==> src/rtl/alu_seq.sv <==
// Registered, valid/ready-handshaked ALU: ARITH, rotate left/right and an
// iterative shift-add unsigned multiply, with a flags register whose carry can chain.
module alu_seq #(
   parameter int WIDTH = 8
) (
   input  logic             clk,
   input  logic             rst_n,
   input  logic             in_valid,
   output logic             in_ready,
   input  logic [1:0]       op,
   input  logic [WIDTH-1:0] a,
   input  logic [WIDTH-1:0] b,
   input  logic             ci,
   input  logic             nb,
   input  logic             ic,
   input  logic             na,
   input  logic             xo,
   input  logic             no,
   input  logic             use_cf,
   output logic             out_valid,
   input  logic             out_ready,
   output logic [WIDTH-1:0] o,
   output logic [WIDTH-1:0] hi,
   output logic             cf,
   output logic             zf,
   output logic             sf
);

   localparam int SHW = $clog2(WIDTH);

   typedef enum logic [1:0] {OP_ARITH = 2'b00, OP_ROTL = 2'b01, OP_MUL = 2'b10, OP_ROTR = 2'b11} op_t;
   typedef enum logic {IDLE, BUSY} state_t;

   state_t                 state, state_nx;
   logic [SHW-1:0]         cnt;
   logic [2*WIDTH-1:0]     mcand, acc, acc_step;
   logic [WIDTH-1:0]       mplier;
   logic                   accept, last_step;

   logic [WIDTH-1:0]       x, y, z, arith_o;
   logic                   carry, cm, arith_cf;
   logic [SHW-1:0]         amt;
   logic [2*WIDTH-1:0]     rotl_w, rotr_w;
   logic [WIDTH-1:0]       res_o;
   logic                   res_cf;

   assign accept    = in_valid & in_ready;
   assign last_step = (state == BUSY) && (cnt == SHW'(WIDTH - 1));

   always_ff @(posedge clk or negedge rst_n) begin
      if (!rst_n) state <= IDLE;
      else        state <= state_nx;
   end

   always_comb begin
      state_nx = state;
      case (state)
         IDLE: if (accept && op_t'(op) == OP_MUL) state_nx = BUSY;
         BUSY: if (last_step) state_nx = IDLE;
         default: state_nx = IDLE;
      endcase
   end

   always_comb begin
      in_ready = (state == IDLE) && (!out_valid || out_ready);
   end

   // Ripple chain; ic masks the carry seen by each stage, not only the carry-in.
   always_comb begin
      x     = a ^ {WIDTH{na}};
      y     = b ^ {WIDTH{nb}};
      z     = '0;
      carry = use_cf ? cf : ci;
      cm    = 1'b0;
      for (int unsigned i = 0; i < WIDTH; i++) begin
         cm    = carry & ~ic;
         z[i]  = (x[i] ^ y[i] ^ cm) | (x[i] & y[i] & xo);
         carry = (x[i] & y[i]) | (cm & (x[i] ^ y[i]));
      end
      arith_o  = z ^ {WIDTH{no}};
      arith_cf = carry;
   end

   always_comb begin
      amt    = b[SHW-1:0];
      rotl_w = {a, a} << amt;
      rotr_w = {a, a} >> amt;
      res_o  = arith_o;
      res_cf = arith_cf;
      case (op_t'(op))
         OP_ROTL: begin
            res_o  = rotl_w[2*WIDTH-1:WIDTH];
            res_cf = (amt != '0) & rotl_w[WIDTH];
         end
         OP_ROTR: begin
            res_o  = rotr_w[WIDTH-1:0];
            res_cf = (amt != '0) & rotr_w[WIDTH-1];
         end
         default: ;
      endcase
   end

   assign acc_step = acc + (mplier[0] ? mcand : '0);

   always_ff @(posedge clk or negedge rst_n) begin
      if (!rst_n) begin
         out_valid <= 1'b0;
         o         <= '0;
         hi        <= '0;
         cf        <= 1'b0;
         zf        <= 1'b0;
         sf        <= 1'b0;
         mcand     <= '0;
         mplier    <= '0;
         acc       <= '0;
         cnt       <= '0;
      end else if (accept) begin
         if (op_t'(op) == OP_MUL) begin
            mcand     <= {{WIDTH{1'b0}}, a};
            mplier    <= b;
            acc       <= '0;
            cnt       <= '0;
            out_valid <= 1'b0;
         end else begin
            o         <= res_o;
            hi        <= '0;
            cf        <= res_cf;
            zf        <= (res_o == '0);
            sf        <= res_o[WIDTH-1];
            out_valid <= 1'b1;
         end
      end else if (state == BUSY) begin
         acc    <= acc_step;
         mcand  <= mcand << 1;
         mplier <= mplier >> 1;
         cnt    <= cnt + 1'b1;
         if (last_step) begin
            {hi, o}   <= acc_step;
            cf        <= (acc_step[2*WIDTH-1:WIDTH] != '0);
            zf        <= (acc_step[WIDTH-1:0] == '0);
            sf        <= acc_step[WIDTH-1];
            out_valid <= 1'b1;
         end
      end else if (out_valid && out_ready) begin
         out_valid <= 1'b0;
      end
   end

endmodule

==> config.mk <==
export PLATFORM = asap7
export DESIGN_NAME = alu_seq
export DESIGN_NICKNAME = d
export VERILOG_FILES = /design/src/rtl/alu_seq.sv
export SDC_FILE = /design/constraint.sdc
export NUM_CORES = 1
export LEC_CHECK = 0
export BUFFER_PORTS_ARGS = -buffer_cell BUFx2_ASAP7_75t_R
export CAP_MARGIN = 20
export CORE_MARGIN = 1
export CORE_UTILIZATION = 23
export CORNER = BC
export CTS_CLUSTER_DIAMETER = 20
export CTS_CLUSTER_SIZE = 20
export DETAILED_ROUTE_END_ITERATION = 6
export HOLD_SLACK_MARGIN = 10.0
export PLACE_DENSITY = 0.44
export SETUP_SLACK_MARGIN = 10.0
export SYNTH_ARGS = -nofsm -noshare
export SYNTH_HDL_FRONTEND = slang
export SYNTH_SLANG_ARGS = --single-unit
export TNS_END_PERCENT = 30
==> constraint.sdc <==
# times in ps, capacitances in fF
create_clock -name clk -period 740 [get_ports clk]
set_input_delay 148 -clock clk [delete_from_list [all_inputs] [get_ports clk]]
set_output_delay 148 -clock clk [all_outputs]
set_load 0.5 [all_outputs]
==> flow_metrics.env, run 1 <==
export IMPL_outcome="complete, no violations"
export IMPL_die_area_um2=411
export IMPL_buffer_ports_inserted=49
export IMPL_initial_core_util_pct=23.3
export IMPL_yosysWarningCount=1
export IMPL_cts_sinks=63
export IMPL_critical_path_slowest_cell="DFFASRHQNx1_ASAP7_75t_R"
export IMPL_maxCapViolCount=0
export IMPL_initialDrtViolationCount=123
export IMPL_maxSlewHeadroom_pct=29.1
export IMPL_ys_top_cells_by_count="DFFASRHQNx1_ASAP7_75t_R, INVx1_ASAP7_75t_R, OA211x2_ASAP7_75t_R, AO21x1_ASAP7_75t_R, XNOR2x2_ASAP7_75t_R"
export IMPL_grt_pass1_vias=4955
export IMPL_buffer_cell_driving_the_clock_tree_root="BUFx4_ASAP7_75t_R"
export IMPL_setup_slack_ps=181
export IMPL_detail_route_wirelength_m2_um=843
export IMPL_post_drt_via_cell_ratio=7.10
export IMPL_antenna_violating_nets_post_route=0
export IMPL_synth_cell_type_count=44
export IMPL_die_w_um=20.3
export IMPL_start_kind="flip-flop"
export IMPL_fmax_mhz=1790
export IMPL_clock_skew_ps=3.63
export IMPL_final_core_utilization_pct=26.0
export IMPL_worst_ir_drop_vdd_v=0.00263
export IMPL_wl_m3_um=938
export IMPL_asyncSetResetFlopFracSynth_pct=100
export IMPL_number_of_storage_elements_in_the_synthesis_netlist=63
export IMPL_crit_type="reg -> reg"
export IMPL_drcViolationCount=0
export IMPL_wl_m4_um=115
export IMPL_chipHeight_um=20.3
export IMPL_cts_setup_buffers=0
export IMPL_drive_gt1_share_pct=36.3
export IMPL_syn_mean_instance_area_um2=0.139
export IMPL_cp_buffers_inverters=3
export IMPL_area_occupied_by_registers_um2=23.9
export IMPL_globalRoute_totalOverflow=0
export IMPL_count_of_nets_after_finishing=681
export IMPL_largest_net_degree_at_the_start_of_global_routing=64
export IMPL_worst_path_max_fanout=11
export IMPL_path_delay_family="adder cells"
export IMPL_clk_pin_slew_worst_paths_ps=18
export IMPL_mapped_cells=553
export IMPL_clk_insertion_delay_late_ps=48
export IMPL_setup_viol=0
export IMPL_crit_chain="OR3x1, FAx1, INVx1, OR2x2, MAJx2, OA21x2, OR2x2, MAJx2, OAI22x1, FAx1, INVx1, FAx1, FAx1, INVx1, FAx1, FAx1, AO221x1, OA22x2, AND4x1, OR5x1, AO21x1, AO31x2, AOI22x1"
export IMPL_cts_tree="done"
export IMPL_yosysTopAreaCellShare_pct=31.1
export IMPL_grt_first_pass_wirelength_um=2900
export IMPL_final_max_slew_violation_count=0
export IMPL_hold_class="reg -> reg"
export IMPL_static_leakage_power_uw=0.0441
export IMPL_crit_required_ps=773
export IMPL_wl_um=1920
export IMPL_n_fill_cell=1466
export IMPL_synth_ff_type="DFFASRHQNx1_ASAP7_75t_R"
export IMPL_drt_pre_antenna_iters=4
export IMPL_critical_path_max_stage_delay_ps=72
export IMPL_synthToLayoutAreaGrowth_pct=11.8
export IMPL_wl_per_cell_um=2.47
export IMPL_yosysSeqAreaShare_pct=31.1
export IMPL_cts_hold_buffers=0
export IMPL_core_area_um2=330
export IMPL_p_total_uw=997
export IMPL_multiInputGateArea_um2=47.0
export IMPL_synth_top_cells_by_area="DFFASRHQNx1_ASAP7_75t_R, OA211x2_ASAP7_75t_R, XNOR2x2_ASAP7_75t_R"
export IMPL_cts_max_path_buffers=2
export IMPL_worst_ep_arrival_time_ps=593
export IMPL_setup_slack_placement_ps=171
export IMPL_pin_count=50
export IMPL_grtUsageTotal_pct=5.69
export IMPL_worstSetupEndpointType="flip-flop"
export IMPL_most_frequent_cell_on_critical_path="FAx1_ASAP7_75t_R"
export IMPL_diodes=0
export IMPL_place_congestion=0.548
export IMPL_library_cell_with_the_highest_instance_count_after_synthesis="DFFASRHQNx1_ASAP7_75t_R"
export IMPL_cts_htree_levels=3
export IMPL_synth_area_um2=76.9
export IMPL_cts_made_buffers=9
export IMPL_finalHoldViolCount=0
export IMPL_fin_crit_ps=559
export IMPL_dp_hpwl_um=1450
export IMPL_placement_rows=67
export IMPL_rsz0062_at_grt="no"
export IMPL_num_vias=5523
export IMPL_power_per_unit_of_standard_cell_area_nw_per_um2=11600
export IMPL_tns_ps=0
export IMPL_worstMarginPinSlew_ps=227
export IMPL_fin_crit_sh_pct=75.6
export IMPL_cts_repair_resized=0
export IMPL_top_cell_type_by_total_area_after_synthesis="DFFASRHQNx1_ASAP7_75t_R"
## metrics by stage
step,instances,area [um2],hold WS [ps]
after global placement,762,84.1,38.0
after floorplan,615,79.6,36.9
after global routing,778,86.0,39.5
after detailed placement,762,84.1,38.6
final,778,86.0,38.5
after CTS,778,86.0,38.7
## path summary, 6_finish.rpt
path	start	end	slack, ps	depth (start not counted)
max reg2reg	mplier[0]$_DFFE_PN0P_	cf$_DFFE_PN0P_	181	23
min	mplier[6]$_DFFE_PN0P_	mplier[6]$_DFFE_PN0P_	39	1
max in group asynchronous	rst_n	mplier[2]$_DFFE_PN0P_	552	1
min reg2reg	mplier[6]$_DFFE_PN0P_	mplier[6]$_DFFE_PN0P_	39	1
min in group asynchronous	rst_n	hi[1]$_DFFE_PN0P_	142	1
max	mplier[0]$_DFFE_PN0P_	cf$_DFFE_PN0P_	181	23
## layer usage
metal  part of all wire [%]  track usage (%)
M7                        0                0
M6                        0                0
M5                      1.2            0.723
M4                      6.0             1.77
M3                       49             11.1
M2                       44             14.1
## sequential cells by signal, summed over array words and instances, names as in the netlist
signal,cells
o,8
cnt,3
cf,1
hi,8
mcand,16
state,1
mplier,8
acc,16
out_valid,1
zf,1
## placed cells by master (no fill, tap or decap), types with 4 or more instances in the layout
master                    n
AO21x1_ASAP7_75t_R       39
TIEHIx1_ASAP7_75t_R      63
OR3x1_ASAP7_75t_R        23
INVx1_ASAP7_75t_R        58
AOI22x1_ASAP7_75t_R       4
XOR2x2_ASAP7_75t_R        7
AND2x2_ASAP7_75t_R       15
AOI21x1_ASAP7_75t_R      18
BUFx2_ASAP7_75t_R        49
OR2x2_ASAP7_75t_R        20
XNOR2x2_ASAP7_75t_R      31
AO22x1_ASAP7_75t_R        6
NOR3x1_ASAP7_75t_R        5
OA21x2_ASAP7_75t_R       16
DFFASRHQNx1_ASAP7_75t_R  63
AO31x2_ASAP7_75t_R        6
BUFx4_ASAP7_75t_R         9
NOR2x1_ASAP7_75t_R       15
MAJx2_ASAP7_75t_R         5
OA22x2_ASAP7_75t_R        5
FAx1_ASAP7_75t_R         13
OAI22x1_ASAP7_75t_R      24
AND4x1_ASAP7_75t_R        5
OA211x2_ASAP7_75t_R      46
OA31x2_ASAP7_75t_R        5
AO221x1_ASAP7_75t_R       4
AND3x1_ASAP7_75t_R       13
OAI21x1_ASAP7_75t_R      18
NAND2x1_ASAP7_75t_R      28
## cell families (layout without fill, tap and decap cells)
group                    Yosys count  after routing  share of synthesized area, %
AO/OA/AOI/OAI                    200            200                          32.1
AND/OR/NAND/NOR                  131            131                          16.1
buffers and inverters             99            128                          7.77
flip-flops                        63             63                          31.1
XOR/XNOR                          41             41                          8.61
adder cells (fa/ha/maj)           18             18                          4.30
other                              1             63                        0.0569
## worst reg2reg max path: stages, from the launching register on
cell                     delay (ps)
DFFASRHQNx1_ASAP7_75t_R          72
OR3x1_ASAP7_75t_R                35
FAx1_ASAP7_75t_R                 17
INVx1_ASAP7_75t_R                18
OR2x2_ASAP7_75t_R                21
MAJx2_ASAP7_75t_R                19
OA21x2_ASAP7_75t_R               20
OR2x2_ASAP7_75t_R                18
MAJx2_ASAP7_75t_R                20
OAI22x1_ASAP7_75t_R              14
FAx1_ASAP7_75t_R                 18
INVx1_ASAP7_75t_R                13
FAx1_ASAP7_75t_R                 18
FAx1_ASAP7_75t_R                 20
INVx1_ASAP7_75t_R                12
FAx1_ASAP7_75t_R                 26
FAx1_ASAP7_75t_R                 32
AO221x1_ASAP7_75t_R              28
OA22x2_ASAP7_75t_R               21
AND4x1_ASAP7_75t_R               14
OR5x1_ASAP7_75t_R                37
AO21x1_ASAP7_75t_R               21
AO31x2_ASAP7_75t_R               18
AOI22x1_ASAP7_75t_R              11
## cell type report
type                       instances  area share [%]
sequential                        63            27.8
timing repair buffer              52            4.46
clock inverter                     3           0.305
multi-input combinational        390            54.6
clock buffer                      13            1.95
inverter                          60            3.12
tie                               63            3.20
tap                              134            4.54
## where the power goes
part	switching [uW]	total [uW]	leakage (uW)	internal, uW
clock	52.0	111	0.00157	58.6
combinational	314	599	0.0354	285
sequential	74.4	287	0.00717	212
total	441	997	0.0441	556
Power figures use the tool's default switching activity.
==> run 2: changes to the inputs <==
--- a/config.mk
+++ b/config.mk
@@ -5,6 +5,7 @@
 export SDC_FILE = /design/constraint.sdc
 export NUM_CORES = 1
 export LEC_CHECK = 0
+export ABC_AREA = 1
 export BUFFER_PORTS_ARGS = -buffer_cell BUFx2_ASAP7_75t_R
 export CAP_MARGIN = 20
 export CORE_MARGIN = 1
==> constraint.sdc (replaced) <==
# times in ps, capacitances in fF
create_clock -name clk -period 520 [get_ports clk]
set_input_delay 104 -clock clk [delete_from_list [all_inputs] [get_ports clk]]
set_output_delay 104 -clock clk [all_outputs]
set_load 0.5 [all_outputs]
==> run 2 against run 1 <==
  * Via count increased by 0.62%
  * Worst hold slack worse by 0.59 ps
  * Synthesized cell count rose by 11%
  * Cell count is 11% higher
  * Critical path type is now in -> reg
  * Critical endpoint is now zf$_DFFE_PN0P_
  * Largest cell class unchanged
==> flow_metrics.env, run 2 <==
export IMPL_maxCapViolCount=0
export IMPL_drcViolationCount=0
export IMPL_detail_route_wirelength_m2_um=789
export IMPL_place_congestion=0.538
export IMPL_num_vias=5557
export IMPL_final_design_area_no_fill_um2=88.0
export IMPL_finalHoldViolCount=0
export IMPL_largest_net_degree_at_the_start_of_global_routing=64
export IMPL_syn_mean_instance_area_um2=0.126
export IMPL_ys_top_cells_by_count="INVx1_ASAP7_75t_R, AO21x1_ASAP7_75t_R, DFFASRHQNx1_ASAP7_75t_R, AOI21x1_ASAP7_75t_R, NAND2x1_ASAP7_75t_R"
export IMPL_yosysWarningCount=1
export IMPL_asyncSetResetFlopFracSynth_pct=100
export IMPL_static_leakage_power_uw=0.0444
export IMPL_drive_gt1_share_pct=23.0
export IMPL_yosysTopAreaCellShare_pct=30.9
export IMPL_area_occupied_by_registers_um2=23.9
export IMPL_rsz0062_at_grt="no"
export IMPL_p_sw_share_pct=43.8
export IMPL_die_w_um=20.3
export IMPL_number_of_storage_elements_in_the_synthesis_netlist=63
export IMPL_fin_crit_sh_pct=91.0
export IMPL_grtUsageTotal_pct=5.53
export IMPL_globalRoute_totalOverflow=0
export IMPL_start_kind="input pin"
export IMPL_post_place_cells=850
export IMPL_grt_first_pass_wirelength_um=2850
export IMPL_library_cell_with_the_highest_instance_count_after_synthesis="INVx1_ASAP7_75t_R"
export IMPL_outcome="complete, no violations"
export IMPL_wl_per_cell_um=2.11
export IMPL_worstSetupEndpointType="flip-flop"
export IMPL_most_frequent_cell_on_critical_path="NAND2x1_ASAP7_75t_R"
export IMPL_cts_setup_buffers=0
export IMPL_clock_skew_ps=2.83
export IMPL_cts_hold_buffers=0
export IMPL_initialDrtViolationCount=123
export IMPL_cts_max_path_buffers=2
export IMPL_n_fill_cell=1613
export IMPL_cp_buffers_inverters=5
export IMPL_post_drt_via_cell_ratio=6.42
export IMPL_buffer_cell_driving_the_clock_tree_root="BUFx4_ASAP7_75t_R"
export IMPL_finish_cell_count_without_fillers=866
export IMPL_fin_crit_ps=473
export IMPL_worst_path_max_fanout=2
export IMPL_worst_ir_drop_vdd_v=0.00210
export IMPL_path_delay_family="simple AND/OR/NAND/NOR gates"
export IMPL_placement_rows=67
export IMPL_seq_power_share_pct=30.6
export IMPL_hold_class="reg -> reg"
export IMPL_power_net_switching_uw=443
export IMPL_count_of_nets_after_finishing=769
export IMPL_most_common_layout_cells="INVx1_ASAP7_75t_R, AO21x1_ASAP7_75t_R, DFFASRHQNx1_ASAP7_75t_R, TIEHIx1_ASAP7_75t_R, AOI21x1_ASAP7_75t_R"
export IMPL_clk_insertion_delay_late_ps=47
export IMPL_critical_path_slowest_cell="FAx1_ASAP7_75t_R"
export IMPL_cell_internal_pwr_uw=569
export IMPL_final_core_utilization_pct=26.6
export IMPL_power_share_clock_pct=13.7
export IMPL_cts_repair_resized=0
export IMPL_yosysSeqAreaShare_pct=30.9
export IMPL_worst_ep_arrival_time_ps=507
export IMPL_top_regs="acc x16, mcand x16"
export IMPL_clk_pin_slew_worst_paths_ps=17
export IMPL_mapped_cells=615
export IMPL_buffer_ports_inserted=49
export IMPL_synth_cell_type_count=38
export IMPL_grt_pass1_vias=5211
export IMPL_initial_core_util_pct=23.3
export IMPL_core_area_um2=331
export IMPL_die_area_um2=413
export IMPL_dp_hpwl_um=1420
export IMPL_pin_count=50
export IMPL_worst_hold_slack_ps=37.9
export IMPL_crit_type="in -> reg"
export IMPL_layout_cells_most_common="INVx1_ASAP7_75t_R"
export IMPL_chipHeight_um=20.3
export IMPL_dpl_cell_area_um2=86.3
export IMPL_cts_sinks=63
export IMPL_diodes=0
export IMPL_synth_area_um2=77.3
export IMPL_power_per_unit_of_standard_cell_area_nw_per_um2=11500
export IMPL_worstMarginPinSlew_ps=221
export IMPL_antenna_violating_nets_post_route=0
export IMPL_drt_pre_antenna_iters=4
export IMPL_wl_m3_um=887
export IMPL_synth_ff_type="DFFASRHQNx1_ASAP7_75t_R"
export IMPL_cts_tree="done"
export IMPL_final_max_slew_violation_count=0
export IMPL_multiInputGateArea_um2=45.7
export IMPL_maxSlewHeadroom_pct=30.9
export IMPL_critical_path_max_stage_delay_ps=32
export IMPL_top_cell_type_by_total_area_after_synthesis="DFFASRHQNx1_ASAP7_75t_R"
export IMPL_cts_made_buffers=9
export IMPL_fmax_mhz=2110
export IMPL_crit_required_ps=553
export IMPL_wl_m4_um=104
export IMPL_combPwrFrac_pct=55.7
export IMPL_setup_viol=0
export IMPL_synth_top_cells_by_area="DFFASRHQNx1_ASAP7_75t_R, AOI21x1_ASAP7_75t_R, AO21x1_ASAP7_75t_R"
export IMPL_cts_htree_levels=3
export IMPL_wl_um=1830
export IMPL_synthToLayoutAreaGrowth_pct=13.8
[run 2: power groups by stage]
stage          combinational (uW)  clock [uW]  sequential (uW)
2_1_floorplan                 494           0              302
3_3_place_gp                  571           0              315
3_5_place_dp                  570           0              315
4_1_cts                       571         142              311
5_1_grt                       598         148              315
6_report                      564         139              310
[run 2: final timing paths]
path	from	to	slack [ps]	cells after the start
max	na	zf$_DFFE_PN0P_	47	30
min	mcand[8]$_DFFE_PN0P_	mcand[8]$_DFFE_PN0P_	38	1
max reg2reg	cf$_DFFE_PN0P_	zf$_DFFE_PN0P_	73	28
min reg2reg	mcand[8]$_DFFE_PN0P_	mcand[8]$_DFFE_PN0P_	38	1
max in group asynchronous	rst_n	mplier[1]$_DFFE_PN0P_	378	1
min in group asynchronous	rst_n	hi[0]$_DFFE_PN0P_	102	1
[run 2: metrics by stage]
stage          TNS (ps)  setup WS [ps]  power, uW
3_5_place_dp      -2.49          -2.49        885
4_1_cts               0           46.6       1020
3_3_place_gp          0          0.240        885
2_1_floorplan         0           1.85        797
6_report              0           46.9       1010
5_1_grt               0           27.8       1060
[run 2: cell type report]
class | instances | area share [%]
Tie cell | 63 | 3.13
Timing Repair Buffer | 68 | 6.02
Clock buffer | 10 | 1.31
Inverter | 106 | 5.47
Clock inverter | 6 | 0.597
Sequential cell | 63 | 27.1
Multi-Input combinational cell | 416 | 51.9
Tap cell | 134 | 4.44
[run 2: metal layers]
| layer | up-vias | GRT usage, % | part of all wire [%] |
|---|---|---|---|
| M7 | - | 0 | 0 |
| M6 | 0 | 0 | 0 |
| M5 | 0 | 1.42 | 2.5 |
| M4 | 34 | 1.22 | 5.7 |
| M3 | 184 | 10.9 | 49 |
| M2 | 3204 | 13.4 | 43 |
| M1 | 2135 | - | - |
[run 2: cell families (layout without fill, tap and decap cells)]
logic type,Yosys count,in the layout,synth area share [%]
flip-flops,63,63,30.9
adder cells (fa/ha/maj),15,15,3.77
AND/OR/NAND/NOR,154,154,18.1
AO/OA/AOI/OAI,215,215,30.4
other,1,63,0.0566
buffers and inverters,135,190,10.0
XOR/XNOR,32,32,6.77
[run 2: worst register-to-register path: cells and delay by family, from the launching register on]
| kind | cells | stage delay (ps) |
|---|---|---|
| and+or+nand+nor | 12 | 144 |
| adders and majority gates | 5 | 100 |
| DFF | 1 | 53 |
| AOI/OAI and AO/OA | 8 | 109 |
| buffers and inverters | 3 | 29 |
==> run 3: changes to the inputs <==
--- a/config.mk
+++ b/config.mk
@@ -9,13 +9,13 @@
 export BUFFER_PORTS_ARGS = -buffer_cell BUFx2_ASAP7_75t_R
 export CAP_MARGIN = 20
 export CORE_MARGIN = 1
-export CORE_UTILIZATION = 23
+export CORE_UTILIZATION = 50
 export CORNER = BC
 export CTS_CLUSTER_DIAMETER = 20
 export CTS_CLUSTER_SIZE = 20
 export DETAILED_ROUTE_END_ITERATION = 6
 export HOLD_SLACK_MARGIN = 10.0
-export PLACE_DENSITY = 0.44
+export PLACE_DENSITY = 0.74
 export SETUP_SLACK_MARGIN = 10.0
 export SYNTH_ARGS = -nofsm -noshare
 export SYNTH_HDL_FRONTEND = slang
==> run 3 against run 2 <==
  * Sequential cell count unchanged
  * Critical path type unchanged
  * Worst setup slack worse by 7.6 ps
  * Clock power up 14%
  * Routed wire length down 14%
  * Sequential share of layout area is 0.43 points higher
  * Critical endpoint unchanged
  * Worst hold slack barely moved
  * Total power grew 1.3%
  * Combinational power is 1% lower
  * Cell area down 1.6%
  * Maximum frequency shrank 1.6%
  * First-iteration DRC count decreased by 21%
==> flow_metrics.env, run 3 (synthesis gave the netlist of run 2 again) <==
export IMPL_final_max_slew_violation_count=0
export IMPL_top_regs="acc x16, mcand x16"
export IMPL_rsz0062_at_grt="no"
export IMPL_most_frequent_cell_on_critical_path="NAND2x1_ASAP7_75t_R"
export IMPL_cts_made_buffers=9
export IMPL_clk_insertion_delay_late_ps=47
export IMPL_cts_setup_buffers=0
export IMPL_cts_max_path_buffers=2
export IMPL_cts_hold_buffers=0
export IMPL_largest_net_degree_at_the_start_of_global_routing=64
export IMPL_hold_class="reg -> reg"
export IMPL_wl_m4_um=172
export IMPL_detail_route_wirelength_m2_um=602
export IMPL_maxCapViolCount=0
export IMPL_wl_m3_um=780
export IMPL_grt_pass1_vias=5243
export IMPL_setup_slack_placement_ps=-7.58
export IMPL_globalRoute_totalOverflow=0
export IMPL_pin_count=50
export IMPL_num_vias=5642
export IMPL_setup_slack_ps=39.3
export IMPL_place_congestion=0.567
export IMPL_initialDrtViolationCount=97
export IMPL_power_per_unit_of_standard_cell_area_nw_per_um2=11800
export IMPL_worst_path_max_fanout=2
export IMPL_core_area_um2=150
export IMPL_buffer_cell_driving_the_clock_tree_root="BUFx4_ASAP7_75t_R"
export IMPL_cts_sinks=63
export IMPL_n_fill_cell=826
export IMPL_antenna_violating_nets_post_route=0
export IMPL_final_core_utilization_pct=57.6
export IMPL_fin_crit_sh_pct=92.4
export IMPL_maxSlewHeadroom_pct=23.1
export IMPL_finalHoldViolCount=0
export IMPL_grtUsageTotal_pct=9.47
export IMPL_regToRegStartpoint="cf$_DFFE_PN0P_"
export IMPL_area_occupied_by_registers_um2=23.9
export IMPL_chipHeight_um=14.4
export IMPL_die_area_um2=208
export IMPL_placement_rows=45
export IMPL_static_leakage_power_uw=0.0444
export IMPL_setup_viol=0
export IMPL_cts_htree_levels=3
export IMPL_outcome="complete, no violations"
export IMPL_initial_core_util_pct=51.5
export IMPL_worst_ep_arrival_time_ps=513
export IMPL_clock_skew_ps=3.71
export IMPL_fin_crit_ps=481
export IMPL_count_of_nets_after_finishing=764
export IMPL_cts_tree="done"
export IMPL_cts_repair_resized=0
export IMPL_crit_type="in -> reg"
export IMPL_critical_path_max_stage_delay_ps=32
export IMPL_most_common_layout_cells="INVx1_ASAP7_75t_R, AO21x1_ASAP7_75t_R, DFFASRHQNx1_ASAP7_75t_R, TIEHIx1_ASAP7_75t_R, AOI21x1_ASAP7_75t_R"
export IMPL_die_w_um=14.4
export IMPL_worst_ir_drop_vdd_v=0.00336
export IMPL_drt_pre_antenna_iters=4
export IMPL_diodes=0
export IMPL_crit_required_ps=552
export IMPL_dp_hpwl_um=1210
export IMPL_wl_per_cell_um=1.92
export IMPL_worstSetupEndpointType="flip-flop"
export IMPL_critPathLaunch="na"
export IMPL_clk_pin_slew_worst_paths_ps=15
export IMPL_critical_path_slowest_cell="FAx1_ASAP7_75t_R"
export IMPL_buffer_ports_inserted=49
export IMPL_drive_gt1_share_pct=22.3
export IMPL_worstMarginPinSlew_ps=246
export IMPL_start_kind="input pin"
export IMPL_fmax_mhz=2080
export IMPL_synthToLayoutAreaGrowth_pct=12.0
export IMPL_layout_cells_most_common="INVx1_ASAP7_75t_R"
export IMPL_wl_um=1570
export IMPL_min_from="mcand[8]$_DFFE_PN0P_"
export IMPL_grt_first_pass_wirelength_um=2580
export IMPL_drcViolationCount=0
export IMPL_post_drt_via_cell_ratio=6.91
export IMPL_multiInputGateArea_um2=45.7
run 3: changes by cell type in the layout (fill, tap and decap cells not counted), sizes merged:
cell  delta
INV      -5
BUF      -1
run 3: stage by stage:
| stage | cell area [um2] | total power [uW] | TNS (ps) | hold WS, ps | cells |
|---|---|---|---|---|---|
| 2_1_floorplan | 80.0 | 797 | 0 | 36.3 | 677 |
| 3_3_place_gp | 84.6 | 862 | 0 | 37.4 | 801 |
| 3_5_place_dp | 84.6 | 869 | -7.58 | 38.2 | 801 |
| 4_1_cts | 86.6 | 1030 | 0 | 38.5 | 816 |
| 5_1_grt | 86.6 | 1060 | 0 | 40.2 | 816 |
| 6_report | 86.6 | 1030 | 0 | 37.9 | 816 |
run 3: final cells by class:
cell class                      count  share of cell area [%]
Multi-Input combinational cell    416                    52.7
Inverter                          106                    5.56
Clock inverter                      1                   0.101
Sequential cell                    63                    27.6
Tie cell                           63                    3.18
Clock buffer                       14                    2.16
Tap cell                           90                    3.03
Timing Repair Buffer               63                    5.67
run 3: worst max-delay path: cells and delay by family:
kind | cells | cell delay (ps)
and+or+nand+nor | 12 | 142
adders and majority gates | 5 | 99
AOI/OAI and AO/OA | 7 | 90
buffers and inverters | 5 | 53
xor gates and xnor gates | 1 | 21
run 3: metal layers:
metal / global-route usage, % / share of wire [%] / vias to the layer above
M3: 19.0 / 50 / 329
M4: 2.85 / 11 / 24
M6: 0 / 0 / 0
M5: 1.28 / 0.76 / 0
M7: 0 / 0 / -
M1: - / - / 2127
M2: 23.1 / 38 / 3162
run 3: report_power, final:
part | leakage [uW] | internal, uW | switching (uW)
combinational | 0.0359 | 244 | 313
clock | 0.00163 | 91.9 | 67.3
sequential | 0.00684 | 262 | 47.7
total | 0.0444 | 598 | 428
run 3: final timing paths:
kind,depth (start not counted),to,slack [ps]
setup / recovery,30,zf$_DFFE_PN0P_,39
hold / removal,1,mcand[8]$_DFFE_PN0P_,38
setup reg to reg,28,zf$_DFFE_PN0P_,71
hold reg to reg,1,mcand[8]$_DFFE_PN0P_,38
max in group asynchronous,1,mplier[2]$_DFFE_PN0P_,371
min in group asynchronous,1,o[6]$_DFFE_PN0P_,87
